===== src/rtl/mul_issue_ctrl.sv =====
`timescale 1ns/1ps
// Issue/retire controller for the sequential multiplier: buffers operand pairs,
// drives the valid_data/Done_Flag/ack handshake, and captures product + latency.
//
// state | meaning
// IDLE  | waiting for a buffered pair and a free result register
// ISSUE | operands presented, valid_data high, counting cycles to Done_Flag
// ACK   | product captured, ack held until Done_Flag falls
module mul_issue_ctrl #(
    parameter int W       = 32,
    parameter int DEPTH   = 4,
    parameter int TIMEOUT = 255,
    parameter int LATW    = 8
) (
    input  logic              clk,
    input  logic              reset,
    input  logic              in_valid,
    output logic              in_ready,
    input  logic [W-1:0]      in_a,
    input  logic [W-1:0]      in_b,
    output logic [W-1:0]      mul_a,
    output logic [W-1:0]      mul_b,
    output logic              mul_valid_data,
    output logic              mul_ack,
    input  logic              mul_done,
    input  logic [2*W-1:0]    mul_producto,
    output logic              out_valid,
    input  logic              out_ready,
    output logic [2*W-1:0]    out_producto,
    output logic [LATW-1:0]   out_lat,
    output logic              timeout_err
);

    localparam int AW = $clog2(DEPTH);
    localparam int CW = $clog2(DEPTH + 1);

    typedef enum logic [1:0] {
        S_IDLE  = 2'd0,
        S_ISSUE = 2'd1,
        S_ACK   = 2'd2
    } state_t;

    state_t              r_state;
    state_t              w_state_nxt;

    logic [W-1:0]        r_mem_a [DEPTH];
    logic [W-1:0]        r_mem_b [DEPTH];
    logic [AW-1:0]       r_wr_ptr;
    logic [AW-1:0]       r_rd_ptr;
    logic [CW-1:0]       r_count;

    logic [W-1:0]        r_mul_a;
    logic [W-1:0]        r_mul_b;
    logic                r_mul_valid;
    logic                r_mul_ack;
    logic                r_out_valid;
    logic [2*W-1:0]      r_out_prod;
    logic [LATW-1:0]     r_out_lat;
    logic [LATW-1:0]     r_lat;
    logic                r_timeout_err;

    logic [W-1:0]        w_mul_a_nxt;
    logic [W-1:0]        w_mul_b_nxt;
    logic                w_mul_valid_nxt;
    logic                w_mul_ack_nxt;
    logic                w_out_valid_nxt;
    logic [2*W-1:0]      w_out_prod_nxt;
    logic [LATW-1:0]     w_out_lat_nxt;
    logic [LATW-1:0]     w_lat_nxt;
    logic                w_timeout_err_nxt;

    logic                w_in_ready;
    logic                w_push;
    logic                w_pop;
    logic                w_lat_tc;

    // Ready comes from the registered count only, so a full FIFO refuses a
    // push even when a pop happens in the same cycle.
    assign w_in_ready = (r_count != CW'(DEPTH));
    assign w_push     = in_valid && w_in_ready;
    assign w_pop      = (r_state == S_IDLE) && (r_count != '0) && !r_out_valid;
    assign w_lat_tc   = (r_lat == LATW'(TIMEOUT));

    always_ff @(posedge clk) begin
        if (w_push) begin
            r_mem_a[r_wr_ptr] <= in_a;
            r_mem_b[r_wr_ptr] <= in_b;
        end
    end

    always_ff @(posedge clk) begin
        if (!reset) begin
            r_wr_ptr <= '0;
            r_rd_ptr <= '0;
            r_count  <= '0;
        end else begin
            if (w_push) begin
                r_wr_ptr <= r_wr_ptr + AW'(1);
            end
            if (w_pop) begin
                r_rd_ptr <= r_rd_ptr + AW'(1);
            end
            case ({w_push, w_pop})
                2'b10:   r_count <= r_count + CW'(1);
                2'b01:   r_count <= r_count - CW'(1);
                default: r_count <= r_count;
            endcase
        end
    end

    always_ff @(posedge clk) begin
        if (!reset) begin
            r_state <= S_IDLE;
        end else begin
            r_state <= w_state_nxt;
        end
    end

    always_comb begin
        w_state_nxt = r_state;
        case (r_state)
            S_IDLE: begin
                if (w_pop) begin
                    w_state_nxt = S_ISSUE;
                end
            end
            S_ISSUE: begin
                if (mul_done) begin
                    w_state_nxt = S_ACK;
                end else if (w_lat_tc) begin
                    w_state_nxt = S_IDLE;
                end
            end
            S_ACK: begin
                if (!mul_done) begin
                    w_state_nxt = S_IDLE;
                end
            end
            default: w_state_nxt = S_IDLE;
        endcase
    end

    always_comb begin
        w_mul_a_nxt       = r_mul_a;
        w_mul_b_nxt       = r_mul_b;
        w_mul_valid_nxt   = r_mul_valid;
        w_mul_ack_nxt     = r_mul_ack;
        w_out_valid_nxt   = r_out_valid;
        w_out_prod_nxt    = r_out_prod;
        w_out_lat_nxt     = r_out_lat;
        w_lat_nxt         = r_lat;
        w_timeout_err_nxt = r_timeout_err;

        if (r_out_valid && out_ready) begin
            w_out_valid_nxt = 1'b0;
        end

        case (r_state)
            S_IDLE: begin
                if (w_pop) begin
                    w_mul_a_nxt     = r_mem_a[r_rd_ptr];
                    w_mul_b_nxt     = r_mem_b[r_rd_ptr];
                    w_mul_valid_nxt = 1'b1;
                    w_lat_nxt       = LATW'(1);
                end
            end
            S_ISSUE: begin
                // Done_Flag wins over the timeout on the terminal cycle.
                if (mul_done) begin
                    w_out_prod_nxt  = mul_producto;
                    w_out_lat_nxt   = r_lat;
                    w_out_valid_nxt = 1'b1;
                    w_mul_valid_nxt = 1'b0;
                    w_mul_ack_nxt   = 1'b1;
                end else if (w_lat_tc) begin
                    w_mul_valid_nxt   = 1'b0;
                    w_timeout_err_nxt = 1'b1;
                end else begin
                    w_lat_nxt = r_lat + LATW'(1);
                end
            end
            S_ACK: begin
                if (!mul_done) begin
                    w_mul_ack_nxt = 1'b0;
                end
            end
            default: ;
        endcase
    end

    always_ff @(posedge clk) begin
        if (!reset) begin
            r_mul_a       <= '0;
            r_mul_b       <= '0;
            r_mul_valid   <= 1'b0;
            r_mul_ack     <= 1'b0;
            r_out_valid   <= 1'b0;
            r_out_prod    <= '0;
            r_out_lat     <= '0;
            r_lat         <= '0;
            r_timeout_err <= 1'b0;
        end else begin
            r_mul_a       <= w_mul_a_nxt;
            r_mul_b       <= w_mul_b_nxt;
            r_mul_valid   <= w_mul_valid_nxt;
            r_mul_ack     <= w_mul_ack_nxt;
            r_out_valid   <= w_out_valid_nxt;
            r_out_prod    <= w_out_prod_nxt;
            r_out_lat     <= w_out_lat_nxt;
            r_lat         <= w_lat_nxt;
            r_timeout_err <= w_timeout_err_nxt;
        end
    end

    assign in_ready       = w_in_ready;
    assign mul_a          = r_mul_a;
    assign mul_b          = r_mul_b;
    assign mul_valid_data = r_mul_valid;
    assign mul_ack        = r_mul_ack;
    assign out_valid      = r_out_valid;
    assign out_producto   = r_out_prod;
    assign out_lat        = r_out_lat;
    assign timeout_err    = r_timeout_err;

endmodule


===== config.mk =====
export PLATFORM = asap7
export DESIGN_NAME = mul_issue_ctrl
export DESIGN_NICKNAME = d
export VERILOG_FILES = /design/src/rtl/mul_issue_ctrl.sv
export SDC_FILE = /design/constraint.sdc
export NUM_CORES = 1
export LEC_CHECK = 0
export BUFFER_PORTS_ARGS = -buffer_cell BUFx2_ASAP7_75t_R
export CORE_UTILIZATION = 36
export CORNER = BC
export DETAILED_ROUTE_END_ITERATION = 7
export SLEW_MARGIN = 20
export SYNTH_ARGS = -nofsm -noshare
export SYNTH_HDL_FRONTEND = slang
export SYNTH_SLANG_ARGS = --single-unit

===== constraint.sdc =====
# times in ps, capacitances in fF
create_clock -name clk -period 375 [get_ports clk]
set_clock_uncertainty 5 [all_clocks]
set_input_delay 75 -clock clk [delete_from_list [all_inputs] [get_ports clk]]
set_output_delay 75 -clock clk [all_outputs]
set_load 0.5 [all_outputs]

Word level (Yosys, flattened, before mapping)
Memories as Yosys holds them, arrays and structs flattened. A register that Yosys moved wholly into a read port is not among the register bits.
Cells that the tools add are included.
Widths: inputs -> output; s select.
{"block": "totals", "ff_bits": 93, "mem_bits_rw": 256, "input_bits": 133, "out_inout_bits": 141, "word_cells": 72, "mem_count": 2}
{"block": "op_classes", "addsub": 5, "eq_ne": 12, "mux": 22, "bitwise_logic": 1, "n_reduce_logical": 19}
{"memory": "r_mem_a", "words": 4, "word_bits": 32, "rd": 1, "rd_clocked_by_memory_dff": 1, "wr": 1, "line_no": "46", "text": "logic [W-1:0] r_mem_a [DEPTH];"}
{"memory": "r_mem_b", "words": 4, "word_bits": 32, "rd": 1, "rd_clocked_by_memory_dff": 1, "wr": 1, "line_no": "47", "text": "logic [W-1:0] r_mem_b [DEPTH];"}
{"operator": "$mux 8", "count": 3}
{"operator": "$pmux 8 s2", "count": 1}
{"operator": "$reduce_and 3->1", "count": 4}
{"operator": "$mux 1", "count": 10}
{"operator": "$ne 2x2->1 const B", "count": 5}
{"operator": "$add 8x1->8 const B", "count": 1}
{"operator": "$eq 8x8->1 const B", "count": 1}
{"operator": "$mux 2", "count": 4}
{"operator": "$ne 3x3->1 const B", "count": 2}
{"operator": "$pmux 2 s3", "count": 1}
{"operator": "$pmux 3 s2", "count": 1}
{"operator": "$reduce_bool 2->1", "count": 3}
{"operator": "$add 2x1->2 const B", "count": 2}
{"operator": "$eq 2x1->1 const B", "count": 2}
{"operator": "$eq 2x2->1 const B", "count": 2}
{"operator": "$logic_and 1x1->1", "count": 4}
{"operator": "$pmux 1 s2", "count": 2}
{"operator": "$reduce_and 2->1", "count": 2}
{"operator": "$reduce_and 4->1", "count": 1}
{"operator": "$add 3x1->3 const B", "count": 1}
{"operator": "$logic_not 1->1", "count": 3}
{"operator": "$reduce_bool 3->1", "count": 1}
{"operator": "$sub 3x1->3 const B", "count": 1}
{"operator": "$logic_not 2->1", "count": 1}
{"operator": "$not 1->1", "count": 1}

Logic depth before layout (Yosys ltp)
Gate-level depths: netlist (run 1).
{"block": "logic_depth", "depth_word": 5, "depth_mapped": 8, "ltp_nobuf": 4}

Least setup slack after synthesis (run 1)
No wires, ideal clock.
{"block": "synth_timing", "path_kind": "input to register", "from": "in in_valid", "to": "mem r_mem_a[3][0]", "setup_time_ps": 15.0, "arrival_ps": 193.0, "t_required_ps": 355.0, "setup_slack_ps": 162.0, "cell_stages": 7, "path_buffers": 4, "cell_sequence": "BUFx3 -> OA211x2 -> BUFx6f -> NAND2x2 -> BUFx6f -> BUFx4f -> AO21x2"}
{"block": "synth_between", "elab_chain_len": 3}
{"element": "start: declaration", "line_no": "17", "text": "input logic in_valid,"}
{"element": "$logic_and 1x1->1", "line_no": "80", "text": "assign w_push = in_valid && w_in_ready;"}
{"element": "$mux 1", "line_no": "85", "text": "if (w_push) begin"}
{"element": "$mux 1 (implied by the code)", "line_no": "86", "text": "r_mem_a[r_wr_ptr] <= in_a;"}
{"element": "end: declaration", "line_no": "46"}
No other way between the ends.

Worst setup path in the final report (run 1)
{"block": "layout_timing", "from": "reg r_count[0]", "to": "out in_ready"}
{"block": "layout_between", "elab_chain_len": 1}
{"element": "start: declaration", "line_no": "50", "text": "logic [CW-1:0] r_count;"}
{"element": "start signal: assignment", "line_no": "104", "text": "2'b10: r_count <= r_count + CW'(1);"}
{"element": "start signal: assignment", "line_no": "105", "text": "2'b01: r_count <= r_count - CW'(1);"}
{"element": "start signal: assignment", "line_no": "106", "text": "default: r_count <= r_count;"}
{"element": "$ne 3x3->1", "line_no": "79", "text": "assign w_in_ready = (r_count != CW'(DEPTH));"}
{"element": "end: declaration", "line_no": "18", "text": "output logic in_ready,"}
No other way between the ends.

==> key figures, run 1 <==
Status
  – Outcome: finished clean

Worst setup path
  – Reg2reg path depth: 5
  – Crit Path Class: register to output port
  – CP max FO: 9
  – Arrival time at the worst endpoint: 189 ps
  – Slowest-stage cell, CP: DFFHQNx1
  – Worst r2r src: r_count[0]$_SDFFE_PN0P_
  – Crit-path cells: NAND2x2 -> OR2x2 -> BUFx2
  – Reg2reg setup slack: between 100 and 150 ps
  – Crit path launch type: register
  – CP Launch Point: r_count[0]$_SDFFE_PN0P_
  – Crit end category: output port
  – RR Endpoint: r_mem_a[2][29]$_DFFE_PP_
  – Peak per-stage delay on the critical path: 62 ps
  – Worst EP required: 295 ps

Route
  – WL/cell: 2.56 microns
  – DRT Wirelength: roughly 6300 microns
  – Total number of vias: 18600
  – Final ANT Viol Nets: 0
  – Drt via density: 7.53
  – Drt pass-1 iters: 4
  – Drt initial violations: 320
  – # DRC: 0

Synthesis
  – Post-synth top area share: roughly 45%
  – Post-synthesis cell type count: 36
  – Synth area leaders: DFFHQNx1, OA211x2, AO21x1
  – Post-synth ARST share: 0%
  – Synthesized area: around 270 sq um
  – Post-synth top area cell: DFFHQNx1
  – Post-synth net total: 2195
  – Synthesized area per cell: 0.130 sq um
  – Synth Register Bits: 413
  – Post-Syn Instances: 2062
  – Synthesis Warnings: 1
  – Post-synthesis sequential area ratio: 44.8%
  – Primary FF master, synth: DFFHQNx1

CTS
  – Clock Tree Buf Depth: 3
  – CTS root buf: BUFx8
  – CTS tree: built
  – Post-CTS setup buffers: 0
  – H-tree depth: 1
  – Reg clk slew, reported paths: 15 ps
  – Post_cts resized: 0
  – CTS Sinks: 413
  – Cts hold-fix bufs: 0
  – Num CTS Buffers: 23
  – Worst-Skew Late Latency: 74 ps

Power and ir drop
  – Leakage: around 190 nW
  – Design Power: between 5 and 6 mW
  – Power density cells: 17600 mW/mm^2
  – VDD IR-drop max: just under 0.008 V

Floorplan
  – Core Area: 736 sq um
  – DIE AREA: 859 sq um
  – Initial Utilization: 36.5%
  – # rows: 100
  – Die height: 29.3 microns
  – IO Pins: 274
  – Die W: just under 30 microns

Global route
  – Vias in the first global route: 17000
  – Global-route wire length before repair: 9530 microns
  – Largest net degree at the start of global routing: between 80 and 90
  – Total Routing Usage GR: under 10%
  – GRT overflow: 0

STA
  – Fin crit period: 269 ps
  – Slew @ Worst Pin: ~270 ps
  – Period utilization: 71.8%
  – Max Slew Vio Count: 0
  – RSZ-0062 raised after global routing: false
  – Hold Slack: between 10 and 15 ps
  – Setup Viol. Count Final: 0
  – Final hold violations: 0
  – FMAX: 3710 MHz
  – Final TNS setup: 0 ps
  – Final WS setup: between 100 and 150 ps
  – Worst rel slew slack: between 10% and 20%

Finish
  – NumNets Final: 2341
  – Fin area: 293 sq um
  – Proportion of layout cells with a drive suffix above 1: 38.8%
  – Finished Core Util: about two fifths
  – Finished Layout Cells: 2476
  – P&R area growth vs syn: 9.18%
  – Inserted Diodes: 0

Hold path
  – Hold Path Class: input port to register
  – Hold path startpoint: in_b[10]
  – Worst hold path depth: 2
  – Hold Path End: r_mem_b[1][10]$_DFFE_PP_

Run
  – Max-cap violations: 0

Place
  – Placed Instances: 2434
  – I/O Buffers: approximately 270
  – Gpl congestion: 0.525
  – Pre-CTS setup slack: 94.5 ps
  – DP HPWL: 4010 microns
  – Area after DPL: 282 sq um
-- state kept, by name, summed over array words and instances, names as in the netlist, 2 cells and up --
register	count
mul_a	32
mul_b	32
out_lat	8
out_producto	64
r_count	3
r_lat	8
r_mem_a	128
r_mem_b	128
r_rd_ptr	2
r_state	2
r_wr_ptr	2
-- cell usage in the layout (no fill, tap or decap), types with 3 or more instances in the layout --
cell type	n
AO21x2	95
BUFx8	3
BUFx24	3
OR2x2	66
BUFx6f	17
OR3x1	28
DFFHQNx1	410
OA21x2	93
BUFx16f	20
AND3x1	135
AOI21x1	132
BUFx4f	3
AO21x1	203
AND4x1	6
OR4x1	3
NAND2x2	3
BUFx2	274
AND2x2	15
INVx3	4
OA211x2	230
AND5x1	3
BUFx3	17
NOR2x1	6
NAND2x1	138
INVx1	286
AO32x1	3
OAI21x1	3
-- cell usage after synthesis (5+ instances only) --
cell type / instances
AND2x2: 15
AND3x1: 136
AND4x1: 6
AO21x1: 203
AO21x2: 95
AOI21x1: 132
BUFx2: 90
BUFx3: 44
BUFx4f: 5
BUFx5: 10
BUFx6f: 32
DFFHQNx1: 413
INVx1: 287
NAND2x1: 138
NOR2x1: 6
OA211x2: 230
OA21x2: 93
OR2x2: 66
OR3x1: 28
-- where the power goes --
part,switching [mW],internal (mW),total (mW)
logic,0.649,0.735,1.38
registers,0.194,2.25,2.44
clock network,0.639,0.702,1.34
-- cells by family (layout without fill, tap and decap cells) --
logic type | Yosys count | count (layout) | share of synthesized area (%)
AOI/OAI and AO/OA | 763 | 763 | 30.0
xor gates and xnor gates | 2 | 2 | 0.119
buffers and inverters | 472 | 635 | 11.3
DFF | 413 | 413 | 44.8
and+or+nand+nor | 412 | 412 | 13.7
-- area by class of cell --
| class | count | area [sq um] |
|---|---|---|
| inverters | 287 | 12.6 |
| flip-flops and latches | 413 | 121 |
| multi-input cells | 1177 | 118 |
| fillers | 3542 | 443 |
| well taps | 251 | 7.32 |
| clock inverters | 10 | 2.16 |
| clock buffers | 32 | 8.98 |
| repair buffers | 306 | 23.8 |
-- routing by layer --
metal,wire [microns],vias to the layer above,global-route usage [%]
M2,2610,10400,20.7
M7,0,-,0
M5,154,2,1.35
M1,-,7226,-
M4,643,127,2.81
M3,2930,920,17.0
M6,0,0,0
-- worst max-delay path by stage --
stage | slack (ps) | endpoint
floorplan | 162 | r_mem_a[3][0]$_DFFE_PP_
global placement | 97 | r_mem_a[2][25]$_DFFE_PP_
detailed placement | 95 | r_mem_a[2][29]$_DFFE_PP_
CTS | 104 | in_ready
global route | 98 | in_ready
finish | 106 | in_ready
-- critical path, delay by kind of cell (launching register included) --
family / cells / cell delay, ps
buffers and inverters: 1 / 16
DFF: 1 / 62
and+or+nand+nor: 2 / 39
Note: power is estimated with default switching activity, not from simulation.
==> run 2: changes to the inputs <==
- clock period: 375 -> 250 ps (I/O delays scaled with it)
==> run 2 against run 1 <==
Effect of this change: hold slack got worse by 6.4 ps; critical path depth unchanged; design area increased by 3.9%; sequential share of layout area decreased by 1.5 points; global-route usage increased by 0.41 points; largest power group unchanged.
==> key figures, run 2 (synthesized netlist as in run 1, its figures left out) <==
Finish
  – Most common cell after layout, fill and taps aside: DFFHQNx1
  – Layout fillers: 3607 (+1.8%)
  – P&R area growth vs syn: 13.5%
  – Fin area: 305 sq um (+3.9%)
  – NumNets Final: 2492 (+6.5%)
  – Inserted Diodes: 0 (unchanged)
  – Most frequent cells in the layout: DFFHQNx1, BUFx2, INVx1, OA211x2, AO21x1
  – Proportion of layout cells with a drive suffix above 1: 42.6% (+3.8 points)

STA
  – Fin crit period: 238 ps
  – FMAX: roughly 4200 MHz
  – Max Slew Vio Count: 0 (unchanged)
  – Setup Viol. Count Final: 0 (unchanged)
  – Final hold violations: 0 (unchanged)
  – RSZ-0062 raised after global routing: false
  – Worst rel slew slack: 55.3% (+39 points)
  – Final WS setup: 12.4 ps (-93.3 ps)
  – Period utilization: 95.0%
  – Slew @ Worst Pin: 143 ps (-124 ps)
  – Final TNS setup: 0 ps (unchanged)

Run
  – Max-cap violations: 0 (unchanged)

CTS
  – H-tree depth: 1 (unchanged)
  – Reg clk slew, reported paths: 14 ps (about the same)
  – Num CTS Buffers: 23 (unchanged)
  – CTS root buf: BUFx8
  – CTS tree: built
  – Clock Tree Buf Depth: 3 (unchanged)
  – Post-CTS setup buffers: 0 (unchanged)
  – CTS Sinks: 413 (unchanged)
  – Worst-Skew Late Latency: 75 ps (about the same)

Floorplan
  – Core Area: 736 sq um (unchanged)
  – DIE AREA: 859 sq um (unchanged)
  – Initial Utilization: 36.5% (unchanged)
  – IO Pins: 274 (unchanged)
  – # rows: 100 (unchanged)
  – Die height: 29.3 microns (unchanged)
  – Die W: 29.3 microns (unchanged)

Worst setup path
  – Arrival time at the worst endpoint: 183 ps (-7 ps)
  – Crit path launch type: register
  – CP max FO: 7 (-2)
  – Reg2reg path depth: 5 (unchanged)
  – Crit end category: output port
  – Worst EP required: 195 ps (-100 ps)
  – Crit Path Class: register to output port

Global route
  – Total Routing Usage GR: 8.98% (+0.41 points)
  – GRT overflow: 0 (unchanged)
  – Global-route wire length before repair: 10000 microns (+5.0%)
  – Vias in the first global route: 17900 (+4.9%)
  – Largest net degree at the start of global routing: 82 (unchanged)

Place
  – I/O Buffers: 273 (unchanged)
  – Gpl congestion: 0.536 (+2.1%)
  – Area after DPL: 285 sq um (+1.2%)
  – DP HPWL: 4130 microns (+3.0%)
  – Pre-CTS setup slack: 36.2 ps (-58.3 ps)

Power and ir drop
  – Power density cells: 25700 mW/mm^2 (+46%)
  – VDD IR-drop max: 0.0106 V (+34%)
  – Int Power: 5.63 mW (+53%)
  – Clock power share: 25.5% (-0.4 points)
  – Net Switching: 2.20 mW (+49%)
  – Leakage: 195 nW (+5.1%)
  – Sequential share of power: 46.4% (-0.9 points)
  – Combinational Power Share: 28.1% (+1.3 points)
  – Sw frac: 28.1% (-0.54 points)

Route
  – WL/cell: 2.53 microns (-1.0%)
  – Final ANT Viol Nets: 0 (unchanged)
  – Total number of vias: 19700 (+5.6%)
  – Drt via density: 7.50 (-0.38%)
  – # DRC: 0 (unchanged)
  – Drt pass-1 iters: 4 (unchanged)
  – Drt initial violations: 347 (+8.4%)
  – DRT Wirelength: 6650 microns (+4.9%)

Hold path
  – Worst hold path depth: 3 (+1)
  – Hold Path Class: input port to register

Status
  – Outcome: finished clean
==> run 2: per-layer routing <==
metal  wire [microns]  track usage [%]
M7                  0                0
M5                134             1.33
M6                  0                0
M4                700             2.44
M3               3080             17.7
M2               2740             22.3
==> run 2: critical path: stages (launching register included) <==
cell      delay [ps]
DFFHQNx1          59
NAND2x2           18
OR2x2             19
BUFx2             15
==> run 2: what timing repair did <==
action | in CTS | in global routing
hold buffers | 122 | 7
hold endpoints to repair | 258 | 8
resized for setup | 0 | 0
==> run 2: cell type report <==
type	instances	area, sq um	area share [%]
clock inverter	3	0.335	0.110
inverter	287	12.6	4.13
sequential	413	121	39.5
multi-input combinational	1177	118	38.7
tap	251	7.32	2.40
timing repair buffer	457	36.5	12.0
clock buffer	37	9.62	3.16
==> run 2: power by group through the flow <==
stage          clock [mW]  sequential, mW  combinational (mW)
6_report             2.00            3.64                2.20
5_1_grt              2.09            3.66                2.32
4_1_cts              2.02            3.65                2.21
3_5_place_dp            0            3.73                2.15
3_3_place_gp            0            3.72                2.13
2_1_floorplan           0            3.69                1.79
==> run 2: final timing paths <==
| kind | start | endpoint | slack [ps] |
|---|---|---|---|
| worst max register to register | r_count[1]$_SDFFE_PN0P_ | r_mem_a[2][22]$_DFFE_PP_ | 16 |
| worst min register to register | timeout_err$_SDFFE_PN0P_ | timeout_err$_SDFFE_PN0P_ | 33 |
| worst max-delay path | r_count[1]$_SDFFE_PN0P_ | in_ready | 12 |
| worst min-delay path | in_a[8] | r_mem_a[1][8]$_DFFE_PP_ | 5 |
==> run 2: through the flow <==
stage | hold WS (ps) | utilization, % | power (mW) | std cells
final | 4.93 | 41.4 | 7.84 | 2625
after global routing | 0.237 | 41.4 | 8.07 | 2625
after CTS | 0.0438 | 41.3 | 7.87 | 2618
after detailed placement | 32.7 | 38.8 | 5.88 | 2456
after global placement | 32.8 | 38.8 | 5.85 | 2456
after floorplan | 30.2 | - | 5.48 | 2062
==> run 3: changes to the inputs <==
- ABC_AREA: unset -> 1
==> run 3 against run 2 <==
Effect of this change: hold slack lost 4.8 ps; count of clock-buffer cells in the layout stayed put; design area increased by 1.6%; global-route usage decreased by 0.83 points; sequential power rose by 25%; die area fell by 2.9%; critical path type is now register to register; largest cell class unchanged.
==> key figures, run 3 <==
Floorplan
  – Die W: 28.9 microns (-1.5%)
  – Core Area: 717 sq um (-2.6%)
  – Die height: 28.9 microns (-1.5%)
  – IO Pins: 274 (unchanged)
  – # rows: 99 (-1.0%)
  – Initial Utilization: 36.3% (-0.22 points)
  – DIE AREA: 834 sq um (-2.9%)

Worst setup path
  – Slowest-stage cell, CP: DFFHQNx1
  – Reg2reg path depth: 7 (+2)
  – CP max FO: 58 (+51)
  – Worst r2r src: r_count[0]$_SDFFE_PN0P_
  – Crit Path Class: register to register
  – Largest delay share family, worst path: simple AND/OR/NAND/NOR gates
  – Peak per-stage delay on the critical path: 44 ps (-15 ps)
  – Crit path launch type: register
  – Reg2reg setup slack: 10 ps (-6 ps)
  – Worst EP required: 305 ps (+110 ps)
  – Arrival time at the worst endpoint: 295 ps (+112 ps)
  – Crit end category: register
  – RR Endpoint: r_mem_a[2][18]$_DFFE_PP_
  – Worst path most repeated cell: NAND2x2
  – CP Buf/Inv Count: 2 (+1)
  – Crit-path cells: NAND2x2 -> INVx2 -> AOI21x1 -> NAND2x2 -> BUFx24 -> NAND2x1 -> OA21x2

Synthesis
  – Count leader, synth: OA21x2
  – Synth Register Bits: 413 (unchanged)
  – Synthesized area per cell: 0.132 sq um (+1.0%)
  – Synthesis Warnings: 1 (unchanged)
  – Post-synth top cells: OA21x2, DFFHQNx1, AO21x1
  – Primary FF master, synth: DFFHQNx1
  – Simple-Gate Fraction of Synth Area: 16.0% (+2.3 points)
  – Synth area leaders: DFFHQNx1, OA21x2, AO21x1
  – Compound-Gate Fraction of Synth Area: 29.6% (-0.47 points)
  – Post-synth ARST share: 0% (unchanged)
  – Post-synthesis sequential area ratio: 46.3% (+1.5 points)
  – Post-synth top area share: 46.3% (+1.5 points)
  – Adder-cell share of the synthesized area: 0% (unchanged)
  – Post-synth net total: 2110 (-3.9%)
  – Main combinational cell family by area after synthesis: compound AO/OA/AOI/OAI gates
  – Post-synth top area cell: DFFHQNx1
  – Xor/xnor share of the synthesized area: 0.185% (+0.066 points)
  – Post-Syn Instances: 1977 (-4.1%)
  – Post-synthesis cell type count: 24 (-33%)
  – Synthesized area: 260 sq um (-3.1%)

Power and ir drop
  – Clock power share: 16.8% (-8.7 points)
  – Leakage: 193 nW (-1.3%)
  – Sequential share of power: 41.8% (-4.6 points)
  – Sw frac: 31.9% (+3.8 points)
  – Net Switching: 3.47 mW (+57%)
  – Power density cells: 35100 mW/mm^2 (+36%)
  – Design Power: 10.9 mW (+39%)
  – Int Power: 7.41 mW (+31%)
  – VDD IR-drop max: 0.0124 V (+16%)
  – Combinational Power Share: 41.5% (+13 points)

CTS
  – Post_cts resized: 0 (unchanged)
  – Clock Tree Buf Depth: 3 (unchanged)
  – Post-CTS setup buffers: 0 (unchanged)
  – CTS root buf: BUFx8
  – Worst-Skew Late Latency: 73 ps (-2 ps)
  – Reg clk slew, reported paths: 18 ps (+4 ps)
  – CTS tree: built
  – Num CTS Buffers: 23 (unchanged)
  – CTS Sinks: 413 (unchanged)
  – H-tree depth: 1 (unchanged)

Route
  – Drt via density: 6.75 (-9.9%)
  – Total number of vias: 18400 (-6.6%)
  – WL/cell: 2.13 microns (-16%)
  – DRT Wirelength: 5790 microns (-13%)
  – # DRC: 0 (unchanged)
  – Drt pass-1 iters: 3 (-1)
  – Drt initial violations: 310 (-11%)
  – Final ANT Viol Nets: 0 (unchanged)

Global route
  – Largest net degree at the start of global routing: 80 (-2.4%)
  – Total Routing Usage GR: 8.15% (-0.83 points)
  – GRT overflow: 0 (unchanged)
  – Global-route wire length before repair: 9030 microns (-9.7%)
  – Vias in the first global route: 17300 (-3.2%)

Place
  – Gpl congestion: 0.537 (about the same)
  – DP HPWL: 3820 microns (-7.5%)
  – Area after DPL: 282 sq um (-1.3%)
  – Placed Instances: 2416 (-1.6%)
  – I/O Buffers: 273 (unchanged)

Hold path
  – Hold path startpoint: in_b[25]
  – Hold Path Class: input port to register
  – Worst hold path depth: 3 (unchanged)
  – Hold Path End: r_mem_b[1][25]$_DFFE_PP_

STA
  – Final TNS setup: 0 ps (unchanged)
  – FMAX: 4170 MHz (-0.88%)
  – RSZ-0062 raised after global routing: false
  – Hold Slack: 0.119 ps (-4.81 ps)
  – Setup Viol. Count Final: 0 (unchanged)
  – Final hold violations: 0 (unchanged)
  – Slew @ Worst Pin: 222 ps (+78.6 ps)
  – Fin crit period: 240 ps (+2.11 ps)
  – Max Slew Vio Count: 0 (unchanged)
  – Worst rel slew slack: 30.7% (-25 points)
  – Period utilization: 95.9% (+0.84 points)

Finish
  – Most common cell after layout, fill and taps aside: BUFx2
  – Layout fillers: 3448 (-4.4%)
  – Finished Layout Cells: 2722 (+3.7%)
  – Fin area: 310 sq um (+1.6%)
  – P&R area growth vs syn: 19.1%
  – Inserted Diodes: 0 (unchanged)
  – NumNets Final: 2590 (+3.9%)
  – Proportion of layout cells with a drive suffix above 1: 47.5% (+4.9 points)
  – Most frequent cells in the layout: BUFx2, OA21x2, DFFHQNx1, AO21x1, NOR2x1

Status
  – Outcome: finished clean

Run
  – Max-cap violations: 0 (unchanged)
-- run 3: per-stage QoR --
stage	setup slack, ps	util (%)
finish	10.3	43.2
global route	0.734	43.2
CTS	13.7	43.1
detailed placement	12.6	39.2
global placement	13.7	39.2
floorplan	40.2	-
-- run 3: kinds of logic after synthesis --
kind of cell           Yosys count
AO/OA/AOI/OAI                  783
XOR/XNOR                         3
buffers and inverters          307
flip-flops                     413
AND/OR/NAND/NOR                471
-- run 3: layout make-up --
type	count	area, sq um	area share, %
Clock buffer	37	8.38	2.71
Multi-Input combinational cell	1257	119	38.5
Clock inverter	5	0.467	0.151
Sequential cell	413	120	38.9
Inverter	160	7.09	2.29
Tap cell	248	7.23	2.34
Timing Repair Buffer	602	46.9	15.1
-- run 3: worst register-to-register path, stage delays in order (launching register included) --
cell	delay, ps
DFFHQNx1	44
NAND2x2	17
INVx2	10
AOI21x1	28
NAND2x2	17
BUFx24	26
NAND2x1	62
OA21x2	19
-- run 3: repair_timing --
action	in CTS	in global routing
hold buffers	254	10
setup endpoints to repair	0	0
hold endpoints to repair	324	20
-- run 3: metal layers --
metal | vias to the layer above | wire, microns | GRT usage, %
M1 | 7392 | - | -
M2 | 10000 | 2500 | 20.8
M3 | 852 | 2600 | 15.7
M4 | 129 | 531 | 1.91
M5 | 0 | 152 | 1.37
M7 | - | 0 | 0
M6 | 0 | 0 | 0
-- run 3: worst max-delay path by stage --
stage                                       start                        to  slack [ps]  cells past startpoint
final                     r_count[0]$_SDFFE_PN0P_  r_mem_a[2][18]$_DFFE_PP_          10                      7
after global routing      r_count[2]$_SDFFE_PN0P_  r_mem_a[2][17]$_DFFE_PP_         0.7                      6
after CTS                 r_count[2]$_SDFFE_PN0P_                  in_ready          14                      3
after detailed placement  r_count[2]$_SDFFE_PN0P_  r_mem_b[3][14]$_DFFE_PP_          13                      7
after global placement    r_count[2]$_SDFFE_PN0P_  r_mem_b[3][14]$_DFFE_PP_          14                      7
after floorplan           r_count[0]$_SDFFE_PN0P_  r_mem_a[1][11]$_DFFE_PP_          40                      9
-- run 3: power by group through the flow --
| stage | clock [mW] | sequential (mW) | combinational (mW) |
|---|---|---|---|
| 3_3_place_gp | 0 | 4.62 | 4.40 |
| 4_1_cts | 1.85 | 4.55 | 4.53 |
| 2_1_floorplan | 0 | 4.57 | 3.69 |
| 3_5_place_dp | 0 | 4.63 | 4.42 |
| 5_1_grt | 1.92 | 4.58 | 4.74 |
| 6_report | 1.82 | 4.54 | 4.51 |
